## src/rtl/mem_port_arbiter_pkg.sv

```systemverilog
// mem_port_arbiter_pkg: shared memory-port types and arbiter constants
package mem_port_arbiter_pkg;
  localparam int ARB_MAX_OUTSTANDING_LIMIT = 4;
  localparam int ARB_CNT_W = $clog2(ARB_MAX_OUTSTANDING_LIMIT + 1);
  typedef enum logic [0:0] {OWN_I, OWN_D} ArbOwner;
  typedef struct packed {
    logic [31:0] addr;
    logic [31:0] data;
    logic [1:0]  fcn;
    logic [2:0]  typ;
  } MemReq;
  typedef struct packed {
    MemReq req;
    logic  req_valid;
  } MemoryIn;
  typedef struct packed {
    logic [31:0] data;
  } MemRes;
  typedef struct packed {
    MemRes res;
    logic  req_ready;
    logic  res_valid;
  } MemoryOut;
endpackage

```

## src/rtl/mem_port_arbiter_owner_fifo.sv

```systemverilog
// mem_port_arbiter_owner_fifo: in-order record of which requester owns each outstanding request
module mem_port_arbiter_owner_fifo
  import mem_port_arbiter_pkg::*;
#(
  parameter int DEPTH = 2
) (
  input  logic                 clk,
  input  logic                 rst,
  input  logic                 push,
  input  ArbOwner              push_owner,
  input  logic                 pop,
  output ArbOwner              head,
  output logic [ARB_CNT_W-1:0] count
);
  localparam int PW = DEPTH > 1 ? $clog2(DEPTH) : 1;
  ArbOwner slots [DEPTH];
  logic [PW-1:0] wr_ptr, rd_ptr;
  function automatic logic [PW-1:0] nxt(input logic [PW-1:0] p);
    return p == PW'(DEPTH - 1) ? '0 : p + 1'b1;
  endfunction
  assign head = slots[rd_ptr];
  // payload storage needs no reset; count gates every read
  always_ff @(posedge clk)
    if (push) slots[wr_ptr] <= push_owner;
  // circular pointers and occupancy, push and pop may coincide
  always_ff @(posedge clk) begin
    if (rst) begin
      wr_ptr <= '0;
      rd_ptr <= '0;
      count  <= '0;
    end else begin
      if (push) wr_ptr <= nxt(wr_ptr);
      if (pop) rd_ptr <= nxt(rd_ptr);
      count <= count + ARB_CNT_W'(push) - ARB_CNT_W'(pop);
    end
  end
endmodule

```

## src/rtl/mem_port_arbiter.sv

```systemverilog
// mem_port_arbiter: shares one memory port between fetch and data requesters with bounded fetch starvation
module mem_port_arbiter
  import mem_port_arbiter_pkg::*;
#(
  parameter int MAX_OUTSTANDING = 2,
  parameter int STARVE_LIMIT    = 3
) (
  input  logic     clk,
  input  logic     reset,
  input  MemoryIn  imem_in,
  output MemoryOut imem_out,
  input  MemoryIn  dmem_in,
  output MemoryOut dmem_out,
  output MemoryIn  mem_in,
  input  MemoryOut mem_out,
  output logic     err_orphan
);
  logic [ARB_CNT_W-1:0] count;
  ArbOwner head;
  logic [3:0] starve_cnt;
  logic busy, pop, room, force_i, grant_d, ready, accept;
  // grant, request mux and response routing are purely combinational
  always_comb begin
    busy               = count != '0;
    pop                = mem_out.res_valid && busy && !reset;
    room               = (count < ARB_CNT_W'(MAX_OUTSTANDING)) || pop;
    force_i            = starve_cnt == 4'(STARVE_LIMIT);
    grant_d            = dmem_in.req_valid && !(imem_in.req_valid && force_i);
    ready              = mem_out.req_ready && room && !reset;
    mem_in.req         = grant_d ? dmem_in.req : imem_in.req;
    mem_in.req_valid   = (grant_d ? dmem_in.req_valid : imem_in.req_valid) && room && !reset;
    accept             = mem_in.req_valid && mem_out.req_ready;
    imem_out.res       = mem_out.res;
    imem_out.req_ready = ready && !grant_d;
    imem_out.res_valid = pop && head == OWN_I;
    dmem_out.res       = mem_out.res;
    dmem_out.req_ready = ready && grant_d;
    dmem_out.res_valid = pop && head == OWN_D;
  end
  // count consecutive data wins while fetch waits; any fetch win or idle fetch clears it
  always_ff @(posedge clk) begin
    if (reset || !imem_in.req_valid || (accept && !grant_d)) starve_cnt <= '0;
    else if (accept && starve_cnt != 4'hf) starve_cnt <= starve_cnt + 4'd1;
  end
  // a response with nothing outstanding is dropped and flagged until reset
  always_ff @(posedge clk) begin
    if (reset) err_orphan <= 1'b0;
    else if (mem_out.res_valid && !busy) err_orphan <= 1'b1;
  end
  mem_port_arbiter_owner_fifo #(.DEPTH(MAX_OUTSTANDING)) u_owner_fifo (
    .clk       (clk),
    .rst       (reset),
    .push      (accept),
    .push_owner(grant_d ? OWN_D : OWN_I),
    .pop       (pop),
    .head      (head),
    .count     (count)
  );
endmodule

```

## config.mk

```make
export PLATFORM = asap7
export DESIGN_NAME = mem_port_arbiter
export DESIGN_NICKNAME = d
export VERILOG_FILES = /design/src/rtl/mem_port_arbiter_pkg.sv /design/src/rtl/mem_port_arbiter_owner_fifo.sv /design/src/rtl/mem_port_arbiter.sv
export SDC_FILE = /design/constraint.sdc
export NUM_CORES = 1
export LEC_CHECK = 0
export ABC_CLOCK_PERIOD_IN_PS = 330
export BUFFER_PORTS_ARGS = -buffer_cell BUFx2_ASAP7_75t_R
export CAP_MARGIN = 20
export CORE_AREA = 0.8 0.8 10.1 10.3
export CORNER = BC
export CTS_BUF_LIST = BUFx8_ASAP7_75t_R
export CTS_CLUSTER_DIAMETER = 50
export DETAILED_ROUTE_END_ITERATION = 8
export DIE_AREA = 0 0 10.9 11.1
export GPL_TIMING_DRIVEN = 0
export PLACE_DENSITY = 0.83
export SYNTH_ARGS = -nofsm -noshare
export SYNTH_HDL_FRONTEND = slang
export SYNTH_SLANG_ARGS = --single-unit
export TNS_END_PERCENT = 100
```

## constraint.sdc

```tcl
# times in ps, capacitances in fF
create_clock -name clk -period 330 [get_ports clk]
set_input_delay 66 -clock clk [delete_from_list [all_inputs] [get_ports clk]]
set_output_delay 66 -clock clk [all_outputs]
set_load 2 [all_outputs]
```

==> results.txt, run 1 <==
* Pins over their slew limit: 0
- The slowest stage of the critical path is the DFFHQNx1_ASAP7_75t_R cell.
- For this block, the via count after detailed routing is between 3000 and 4000.
* HPWL Detailed: 1130 um
- Series of cell instances along the critical path: NOR2x1 -> AOI21x1 -> BUFx3 -> AND2x2 -> AO21x1 -> BUFx2
- Type of the most critical hold path: input port to register
- CTS saw 13 sinks.
* Post-Synthesis Cell Area: between 20 and 30 um2
- The number of global-route vias before repair is 3771.
- Outcome: finished clean
* Clock latency on the worst-skew pair: between 30 and 40 ps
- Area after DPL: a little over 50 um2
- Count of different cell masters after synthesis: 27
- Synth area leader: AND2x2_ASAP7_75t_R
- For this configuration, the core starts out at a cell density of 0.322.
- Of the post-synthesis cell area, the dominant cell type holds 0.238.
* CP Capture Type: output pin
- FILL cells: 493
- Post-route standard cell area excluding fillers: roughly 50 um2
- TritonCTS created 3 clock buffers.
- Wires add up to around 1200 um.
- Dominant cells by area after synthesis: AND2x2_ASAP7_75t_R 24%, AO21x1_ASAP7_75t_R 23%, BUFx2_ASAP7_75t_R 19%
- Count of endpoints failing setup in the final report: 0
- Worst slew slack as a fraction of its limit: 0.822
- Per-instance average area after synthesis: between 0.09 and 0.1 um2
- Period Utilization, post-route: 0.857
- Wire length of the first global-routing pass: 1840 um
- At the worst endpoint, the arrival time is 217 ps.
- Area growth from synthesis to layout: 81.7%
- After clock tree synthesis, the clock-pin slew on the worst setup and hold paths is ~9.4 ps.
- 1st-iter DRT viols: 56
- The die covers between 100 and 150 um2.
* Die Height: 11.1 um
- Setup repair after global routing missed its margin: false
- Worst Skew: about 0.89 ps
- Power Dens Cells: 7420 nW/um2
* Maximum frequency from static timing analysis: 3540 MHz
- Leak Pwr: 32.5 nW
- After the last flow step, the layout net total stands at 762.
- Top-count cell post-synth: AND2x2_ASAP7_75t_R
- Synthesis inferred 13 register bits.
- The longest clock path from root to sink contains 2 buffers.
* Final Hold Vio Count: 0
- Core area: between 80 and 90 um2
- Before antenna repair, the detailed router went through 4 iterations.
- Total congestion overflow: 0
- Synth async-reset ratio: 0
* Slew at the pin closest to its max-slew limit: 57.1 ps
- Register-to-Register Setup Slack: 123 ps
* Data required, critical path: about 260 ps
* Number of vias per cell after detailed routing: roughly 5.7
- Of the cells placed in the final design, the portion with a size suffix greater than 1 is 0.777.
* Least setup slack across all paths after layout: ~47 ps
* Number of DRC violations after detailed routing: 0
* Die outline width: 10.9 um
- Once the clock tree was built, the setup fixing pass inserted 0 buffers.
- Critical setup path kind: register to output pin
* Global-route usage over all layers: 0.118
- The congestion estimate from routability-driven global placement came to 0.626.
* CP max stage delay: between 50 and 60 ps
* TritonCTS clock tree: built
- In this run the count of I/O pins placed on the die edge is between 300 and 400.
* Cells resized by post-CTS repair: 0
- Dpl ws: approximately 55 ps
- Final min period: 283 ps
- Entering global routing, the biggest net connects 11 pins.
- IO Port Bufs: 281
* Maximum fanout along the worst path: 10
- Post-route setup TNS: 0 ps
* Cell count after synthesis: between 200 and 300
* Ant. Diodes: 0
- Dividing the detail-routed wire length by the instance count gives approximately 1.9 um.
- # H-tree levels: 1
- Post-CTS Hold Buffers: 0
- The worst setup path is launched from a register.
- In the synthesized netlist the dominant register cell turns out to be DFFHQNx1_ASAP7_75t_R.
- In this run the core area contains 35 standard-cell rows.
- The commonest cells after synthesis are 77 x AND2x2_ASAP7_75t_R, 74 x AO21x1_ASAP7_75t_R, 72 x BUFx2_ASAP7_75t_R, 13 x DFFHQNx1_ASAP7_75t_R, 10 x INVx1_ASAP7_75t_R.
- The root buffer cell chosen for the clock tree is BUFx8_ASAP7_75t_R.
* Yosys Warn Count: 1
* Post-synth net total: 476
- Max-cap violations: 0
* Peak supply drop: around 0.0022 V
- Post-route ant nets: 0
- Sequential area share after synthesis: 0.134
## final timing paths
kind,cells past startpoint,to,from
max,6,mem_in[49],starve_cnt[0]
min,2,u_owner_fifo.count[2],reset
max reg2reg,7,u_owner_fifo.count[2],u_owner_fifo.count[1]
min reg2reg,2,u_owner_fifo.slots[1],u_owner_fifo.slots[1]
## cell usage in the layout (no fill, tap or decap), drive strengths merged
| cell | synthesis | layout |
|---|---|---|
| AOI21 | 3 | 3 |
| OAI21 | 2 | 2 |
| AND3 | 8 | 8 |
| NOR3 | 1 | 1 |
| MAJ | 1 | 1 |
| AO221 | 1 | 1 |
| DFFHQN | 13 | 13 |
| INV | 11 | 12 |
| BUF | 81 | 365 |
| OR2 | 2 | 2 |
| FA | 1 | 1 |
| AND2 | 77 | 77 |
| OA21 | 3 | 3 |
| OR5 | 1 | 1 |
| XOR2 | 1 | 1 |
| XNOR2 | 1 | 1 |
| OR3 | 4 | 4 |
| NAND2 | 2 | 2 |
| OA211 | 2 | 2 |
| OR4 | 3 | 3 |
| AND4 | 1 | 1 |
| NOR2 | 6 | 6 |
| AO21 | 74 | 74 |
## cell families after synthesis
logic type,count (synthesis),synth area share
flops,13,0.134
buf+inv,92,0.236
fa+ha+maj,2,0.0119
simple gates,105,0.332
xor+xnor,2,0.0114
compound gates,85,0.274
## area by class of cell
type	instances	area, um2	share of cell area
repair buffers	281	20.5	0.399
multi-input cells	194	17.8	0.346
plain buffers	81	6.15	0.120
flip-flops and latches	13	3.79	0.0738
well taps	70	2.04	0.0398
clock buffers	3	0.525	0.0102
inverters	11	0.525	0.0102
clock inverters	1	0.0437	0.000852
## metal layers
layer	part of all wire	track usage	wire length [um]	vias up
M3	0.40	0.209	492	401
M1	-	-	-	1486
M2	0.31	0.228	391	1661
M6	0	0	0	0
M4	0.17	0.0786	212	211
M7	0	0	0	-
M5	0.12	0.0682	147	0
## critical path, delay by kind of cell, from the launching register on
family,cells,cell delay (ps)
buffers and inverters,2,43
and+or+nand+nor,2,41
DFF,1,52
AOI/OAI and AO/OA,2,46
## per-stage QoR
step | hold WS [ps] | util | power, mW | cells
after floorplan | 45.4 | - | 0.223 | 299
after global placement | 46.7 | 0.579 | 0.317 | 650
after detailed placement | 46.2 | 0.579 | 0.319 | 650
after CTS | 43.2 | 0.585 | 0.382 | 654
after global routing | 43.0 | 0.585 | 0.394 | 654
final | 42.9 | 0.585 | 0.381 | 654
## registers in the layout, summed over array words and instances, names as in the netlist, named ones only
name                 cells
u_owner_fifo.wr_ptr      1
starve_cnt               4
u_owner_fifo.slots       2
u_owner_fifo.count       3
err_orphan               1
u_owner_fifo.rd_ptr      1
## power breakdown
group | internal (mW) | switching (mW)
clock | 0.0418 | 0.0215
sequential | 0.0758 | 0.00799
combinational | 0.138 | 0.0954
total | 0.256 | 0.125
Power figures use the tool's default switching activity.
==> inputs of run 2 (changes only) <==
- CTS_CLUSTER_DIAMETER: 50 -> 20
- GPL_TIMING_DRIVEN: 0 -> not set
- SLEW_MARGIN: not set -> 10
==> results.txt, run 2 (synthesis gave the netlist of run 1 again) <==
* Total congestion overflow: 0
- Inserted Clock Buffers: 3
* Total iterations of the first detailed-routing run: 4
- Leak Pwr: 26.1 nW
- Post-route standard cell area excluding fillers: about 41 um2
- Wire length of the first global-routing pass: 1540 um
- The die covers between 100 and 150 um2.
- Largest Register: starve_cnt
- The tool flagged a number of max-cap violations equal to 0.
* Number of buffers inserted to repair setup after CTS: 0
- In this run the worst hold path is classified as register to register.
- Dividing the final minimum period by the clock period gives 0.935.
* Least setup slack across all paths after layout: around 21 ps
- In this run the remaining antenna-violating nets after routing total 0.
- In this run the tightest slew margin relative to its limit is 0.573.
- Clock-pin slew was measured on the worst setup and hold paths at 9 ps.
* Area after DPL: roughly 40 um2
- Worst Skew: ~1.3 ps
* Post-CTS Hold Buffers: 0
* Core area: between 80 and 90 um2
* Number of vias per cell after detailed routing: around 6.3
- For this run, design rule violations remaining after detail routing come to 0.
- The setup path with the least slack is of type register to output pin.
- In the final layout, the registers with the most flip-flops are starve_cnt x4, u_owner_fifo.count x3, u_owner_fifo.slots x2.
- Cells resized by post-CTS repair: 0
- Placer's final routability congestion estimate: roughly 0.64
- Largest net degree at the start of global routing: 71
- TritonCTS built the clock tree.
* Worst R2R Start: u_owner_fifo.count[1]
- The floorplan has 35 rows.
* Startpoint of the tightest hold check path: u_owner_fifo.slots[1]
- The hold violation total from the final report is 0.
- Number of placed instances, taps included: 509
- In this run the worst path has a maximum fanout of 70.
- Post-route setup TNS: 0 ps
- Commonest non-fill, non-tap cell in the layout: BUFx2_ASAP7_75t_R
- Die Height: 11.1 um
* CTS root buf: BUFx8_ASAP7_75t_R
* Area growth from synthesis to layout: 44.8%
- In the layout the commonest cells are 218 x BUFx2_ASAP7_75t_R, 77 x AND2x2_ASAP7_75t_R, 74 x AO21x1_ASAP7_75t_R, 13 x DFFHQNx1_ASAP7_75t_R, 11 x INVx1_ASAP7_75t_R.
- Measured on the finished design, the core utilization comes to 0.466.
* Worst EP arrival: approximately 240 ps
- The routed design could run at a clock period as short as just over 300 ps.
* Outcome: finished clean
- Slew at the pin closest to its max-slew limit: around 140 ps
* Worst r2r dst: u_owner_fifo.count[2]
- Dpl ws: approximately 54 ps
- Final net count: approximately 620
- Sink count of the clock tree: 13
- In this run the horizontal extent of the chip is between 10 and 15 um.
- The worst hold path terminates at u_owner_fifo.slots[1].
- Power spread over the standard cell area amounts to 8160 nW/um2.
- Vias in the first global route: 3135
- In this run the count of I/O pins placed on the die edge is 315.
* Post-Route Hold Slack: 47.4 ps
- Global-route usage over all layers: 0.0983
- Final Non-Filler Cells: just over 500
- Once detailed placement completed, the half-perimeter wirelength came to ~900 um.
- STA puts the critical path data required time at roughly 260 ps.
* Register-to-Register Setup Slack: ~120 ps
* DR WL/cell: 2.03 um
- In this run the number of H-tree levels came out at 1.
* 1st-iter DRT viols: 29
* Largest register FFs: 4
- Initial core utilization: 0.322
* Routed vias: between 3000 and 4000
* Ant. Diodes: 0
- Power comes to about 330 uW.
- Worst Setup Start Kind: register
* Clock latency on the worst-skew pair: roughly 33 ps
- Layout cell share with drive strength beyond 1: 0.707
- The total count of max-transition violations in the final report is 0.
- Peak supply drop: about 0.0025 V
* Total Routed Length: 1040 um
- Count of endpoints failing setup in the final report: 0
- Static timing analysis puts the maximum clock frequency at between 3000 and 4000 MHz.
* IO Port Bufs: ~220
* CP Capture Type: output pin
- Maximum clock path buffer count: 2
- Setup repair after global routing missed its margin: false
* Number of cells traversed by the worst register-to-register path: 7
* Cell depth of the worst hold path: 2
-- run 2: cell count changes in the layout (fill, tap and decap cells not counted), sizes merged --
cell	previous run	this run
BUF	365	224
-- run 2: worst max-delay path, cell delays in order (launching register included) --
cell and delay (ps):
DFFHQNx1_ASAP7_75t_R 52, NOR2x1_ASAP7_75t_R 24, AO21x1_ASAP7_75t_R 22, BUFx6f_ASAP7_75t_R 19, AND2x2_ASAP7_75t_R 37, BUFx2_ASAP7_75t_R 16
-- run 2: worst max path at each step --
stage                        startpoint          end  slack, ps
after detailed placement     imem_in[0]    mem_in[8]         54
after global placement       imem_in[0]    mem_in[8]         55
after floorplan              imem_in[0]   mem_in[10]         99
final                     starve_cnt[0]  imem_out[1]         21
after CTS                 starve_cnt[0]    mem_in[5]         47
after global routing      starve_cnt[0]  imem_out[1]         32
-- run 2: final cells by class --
| type | count | area, um2 |
|---|---|---|
| clock inverter | 1 | 0.0437 |
| multi-input combinational | 194 | 17.8 |
| clock buffer | 3 | 0.525 |
| inverter | 11 | 0.525 |
| sequential | 13 | 3.79 |
| tap | 70 | 2.04 |
| timing repair buffer | 221 | 16.2 |
| fill | 480 | 46.8 |
-- run 2: report_power, final --
part / switching [mW] / internal, mW / total, mW
sequential: 0.00817 / 0.0758 / 0.0840
clock: 0.0216 / 0.0418 / 0.0634
combinational: 0.0775 / 0.109 / 0.187
total: 0.107 / 0.227 / 0.334
-- run 2: layer usage --
layer,wire length [um],vias up,GRT usage
M7,0,-,0
M6,32,0,0.0211
M5,129,48,0.0627
M4,174,195,0.0720
M3,379,294,0.155
M2,325,1473,0.190
M1,-,1204,-
==> inputs of run 3 (changes only) <==
- CORE_AREA: 0.8 0.8 10.1 10.3 -> not set
- CORE_MARGIN: not set -> 0.75
- CORE_UTILIZATION: not set -> 32
- DIE_AREA: 0 0 10.9 11.1 -> not set
- PLACE_DENSITY: 0.83 -> 0.81
==> results.txt, run 3 (synthesis gave the netlist of run 1 again) <==
* Maximum frequency from static timing analysis: about 3100 MHz
- For this run the aggregate overflow at the end of global routing stands at 0.
- Final min period: between 300 and 400 ps
* Global-route usage over all layers: 0.100
* Worst EP arrival: 252 ps
- For the worst setup path, the data required time is 264 ps.
* Critical setup path kind: register to output pin
- Broken down by cell family, the worst path's largest delay share belongs to simple AND/OR/NAND/NOR gates.
- Post-route standard cell area excluding fillers: just over 40 um2
- Worst Skew: about 0.86 ps
- Final Hold Vio Count: 0
- The critical path contains buffers and inverters numbering 2 combined.
- The later pin in the worst-skew pair is clocked with a latency of between 30 and 40 ps.
- The first TritonRoute pass finished after 4 iterations.
- IO Port Bufs: approximately 220
- Maximum clock path buffer count: 2
* Leak Pwr: around 26 nW
* Peak supply drop: around 0.0019 V
- In the final layout, the share of cells above drive strength 1 is 0.707.
- FILL cells: 472
- Summing over every cut layer, the via total after detailed routing is between 3000 and 4000.
- The first global-routing pass estimated 1540 um of wire.
- CTS root buf: BUFx8_ASAP7_75t_R
- Period Utilization, post-route: 0.965
- Total Routed Length: 1030 um
* Worst slew slack as a fraction of its limit: 0.530
- The repair_antennas step left the layout with diodes totalling 0.
* Core area: 85.8 um2
* Number of DRC violations after detailed routing: 0
* Max-cap violations: 0
* Maximum fanout along the worst path: 70
- 1st-iter DRT viols: 76
- Area after DPL: 40.3 um2
- Ranked by flip-flop count, first place goes to starve_cnt.
- STA classifies the critical path startpoint as a register.
* Area growth from synthesis to layout: 44.6%
- The die covers between 100 and 150 um2.
- The number of global-route vias before repair was between 3000 and 4000.
- The detailed router put a total of around 330 um of wire on M2.
* Clock input transition at the sequential cells of the worst setup and hold paths: 9 ps
* Type of the most critical hold path: register to register
* Cells resized by post-CTS repair: 0
- Entering global routing, the biggest net connects 71 pins.
- Dividing the detail-routed wire length by the instance count gives between 2 and 2.5 um.
- Slowest-stage cell, CP: DFFHQNx1_ASAP7_75t_R
- Number of vias per cell after detailed routing: approximately 6.2
* CP max stage delay: ~53 ps
- In the layout the commonest cells are 218 x BUFx2_ASAP7_75t_R, 77 x AND2x2_ASAP7_75t_R, 74 x AO21x1_ASAP7_75t_R, 13 x DFFHQNx1_ASAP7_75t_R, 11 x INVx1_ASAP7_75t_R.
- Sink count of the clock tree: 13
* Inserted Clock Buffers: 3
- TritonCTS built the clock tree.
- CP Capture Type: output pin
- Summed over all nets, wire length on M3 after detailed routing comes to 376 um.
- Pin placement for this block handled roughly 320 I/O pins.
- Post-CTS Hold Buffers: 0
* Setup repair after global routing missed its margin: false
* Post-route ant nets: 0
- The register with the most flip-flops in the layout has 4 of them.
- M4 wirelength from detailed routing: around 200 um
* Final net count: 621
- The total count of max-transition violations in the final report is 0.
* Die outline width: between 10 and 15 um
- The initial utilization of the core area, before any placement, comes to 0.329.
- Std-Cell Rows: 34
- Power Dens Cells: approximately 8000 nW/um2
- Placer's final routability congestion estimate: between 0.6 and 0.7
* Number of buffers inserted to repair setup after CTS: 0
- After legalization and detailed placement, the total HPWL measured ~890 um.
* Series of cell instances along the critical path: NOR2x1 -> AO21x1 -> BUFx6f -> AND2x2 -> BUFx2
- Die Height: between 10 and 15 um
- In the final timing run, aggregate negative setup slack is 0 ps.
* Count of endpoints failing setup in the final report: 0
- Leaving out fill and tap cells, the most frequent cell in the layout is BUFx2_ASAP7_75t_R.
- The largest registers in the layout are starve_cnt x4, u_owner_fifo.count x3, u_owner_fifo.slots x2.
- In this run the number of H-tree levels came out at 1.
- At the pin with the least slew margin, the transition time is 151 ps.
- Outcome: finished clean
==> run 3: stage by stage <==
| step | power [mW] | util | instances | hold WS [ps] | worst slack [ps] |
|---|---|---|---|---|---|
| 2_1_floorplan | 0.223 | - | 299 | 45.4 | 98.7 |
| 3_3_place_gp | 0.270 | 0.470 | 507 | 46.4 | 57.2 |
| 3_5_place_dp | 0.271 | 0.470 | 507 | 47.1 | 55.8 |
| 4_1_cts | 0.334 | 0.477 | 511 | 47.8 | 49.8 |
| 5_1_grt | 0.344 | 0.477 | 511 | 50.5 | 39.4 |
| 6_report | 0.333 | 0.477 | 511 | 47.4 | 11.6 |
==> run 3: cell type report <==
cell class | instances | area (um2) | area share
clock inverter | 1 | 0.0437 | 0.00107
inverter | 11 | 0.525 | 0.0128
clock buffer | 3 | 0.525 | 0.0128
sequential | 13 | 3.79 | 0.0928
tap | 68 | 1.98 | 0.0485
multi-input combinational | 194 | 17.8 | 0.435
timing repair buffer | 221 | 16.2 | 0.397
==> run 3: routing by layer <==
layer	part of all wire	track usage	vias up
M4	0.19	0.0796	202
M3	0.36	0.160	304
M1	-	-	1204
M7	0	0	-
M6	0.012	0.0136	0
M2	0.32	0.191	1445
M5	0.12	0.0609	35
==> run 3: worst min-delay path, delay by kind of cell (launching register included) <==
kind | cells | cell delay [ps]
buf+inv | 1 | 8
flops | 1 | 34
compound gates | 1 | 16
==> run 3: power by group <==
group / internal [mW] / total, mW / switching (mW) / leakage (nW)
registers: 0.0758 / 0.0838 / 0.00796 / 2.10
clock network: 0.0418 / 0.0633 / 0.0215 / 0.473
logic: 0.109 / 0.186 / 0.0767 / 23.5
total: 0.227 / 0.333 / 0.106 / 26.1
==> run 3: final timing paths <==
path	from	to	slack [ps]	cells after the start
worst max register to register	u_owner_fifo.count[1]	u_owner_fifo.count[2]	121	7
worst min register to register	u_owner_fifo.slots[1]	u_owner_fifo.slots[1]	47	2
worst min-delay path	u_owner_fifo.slots[1]	u_owner_fifo.slots[1]	47	2
worst max-delay path	starve_cnt[0]	imem_out[1]	12	5
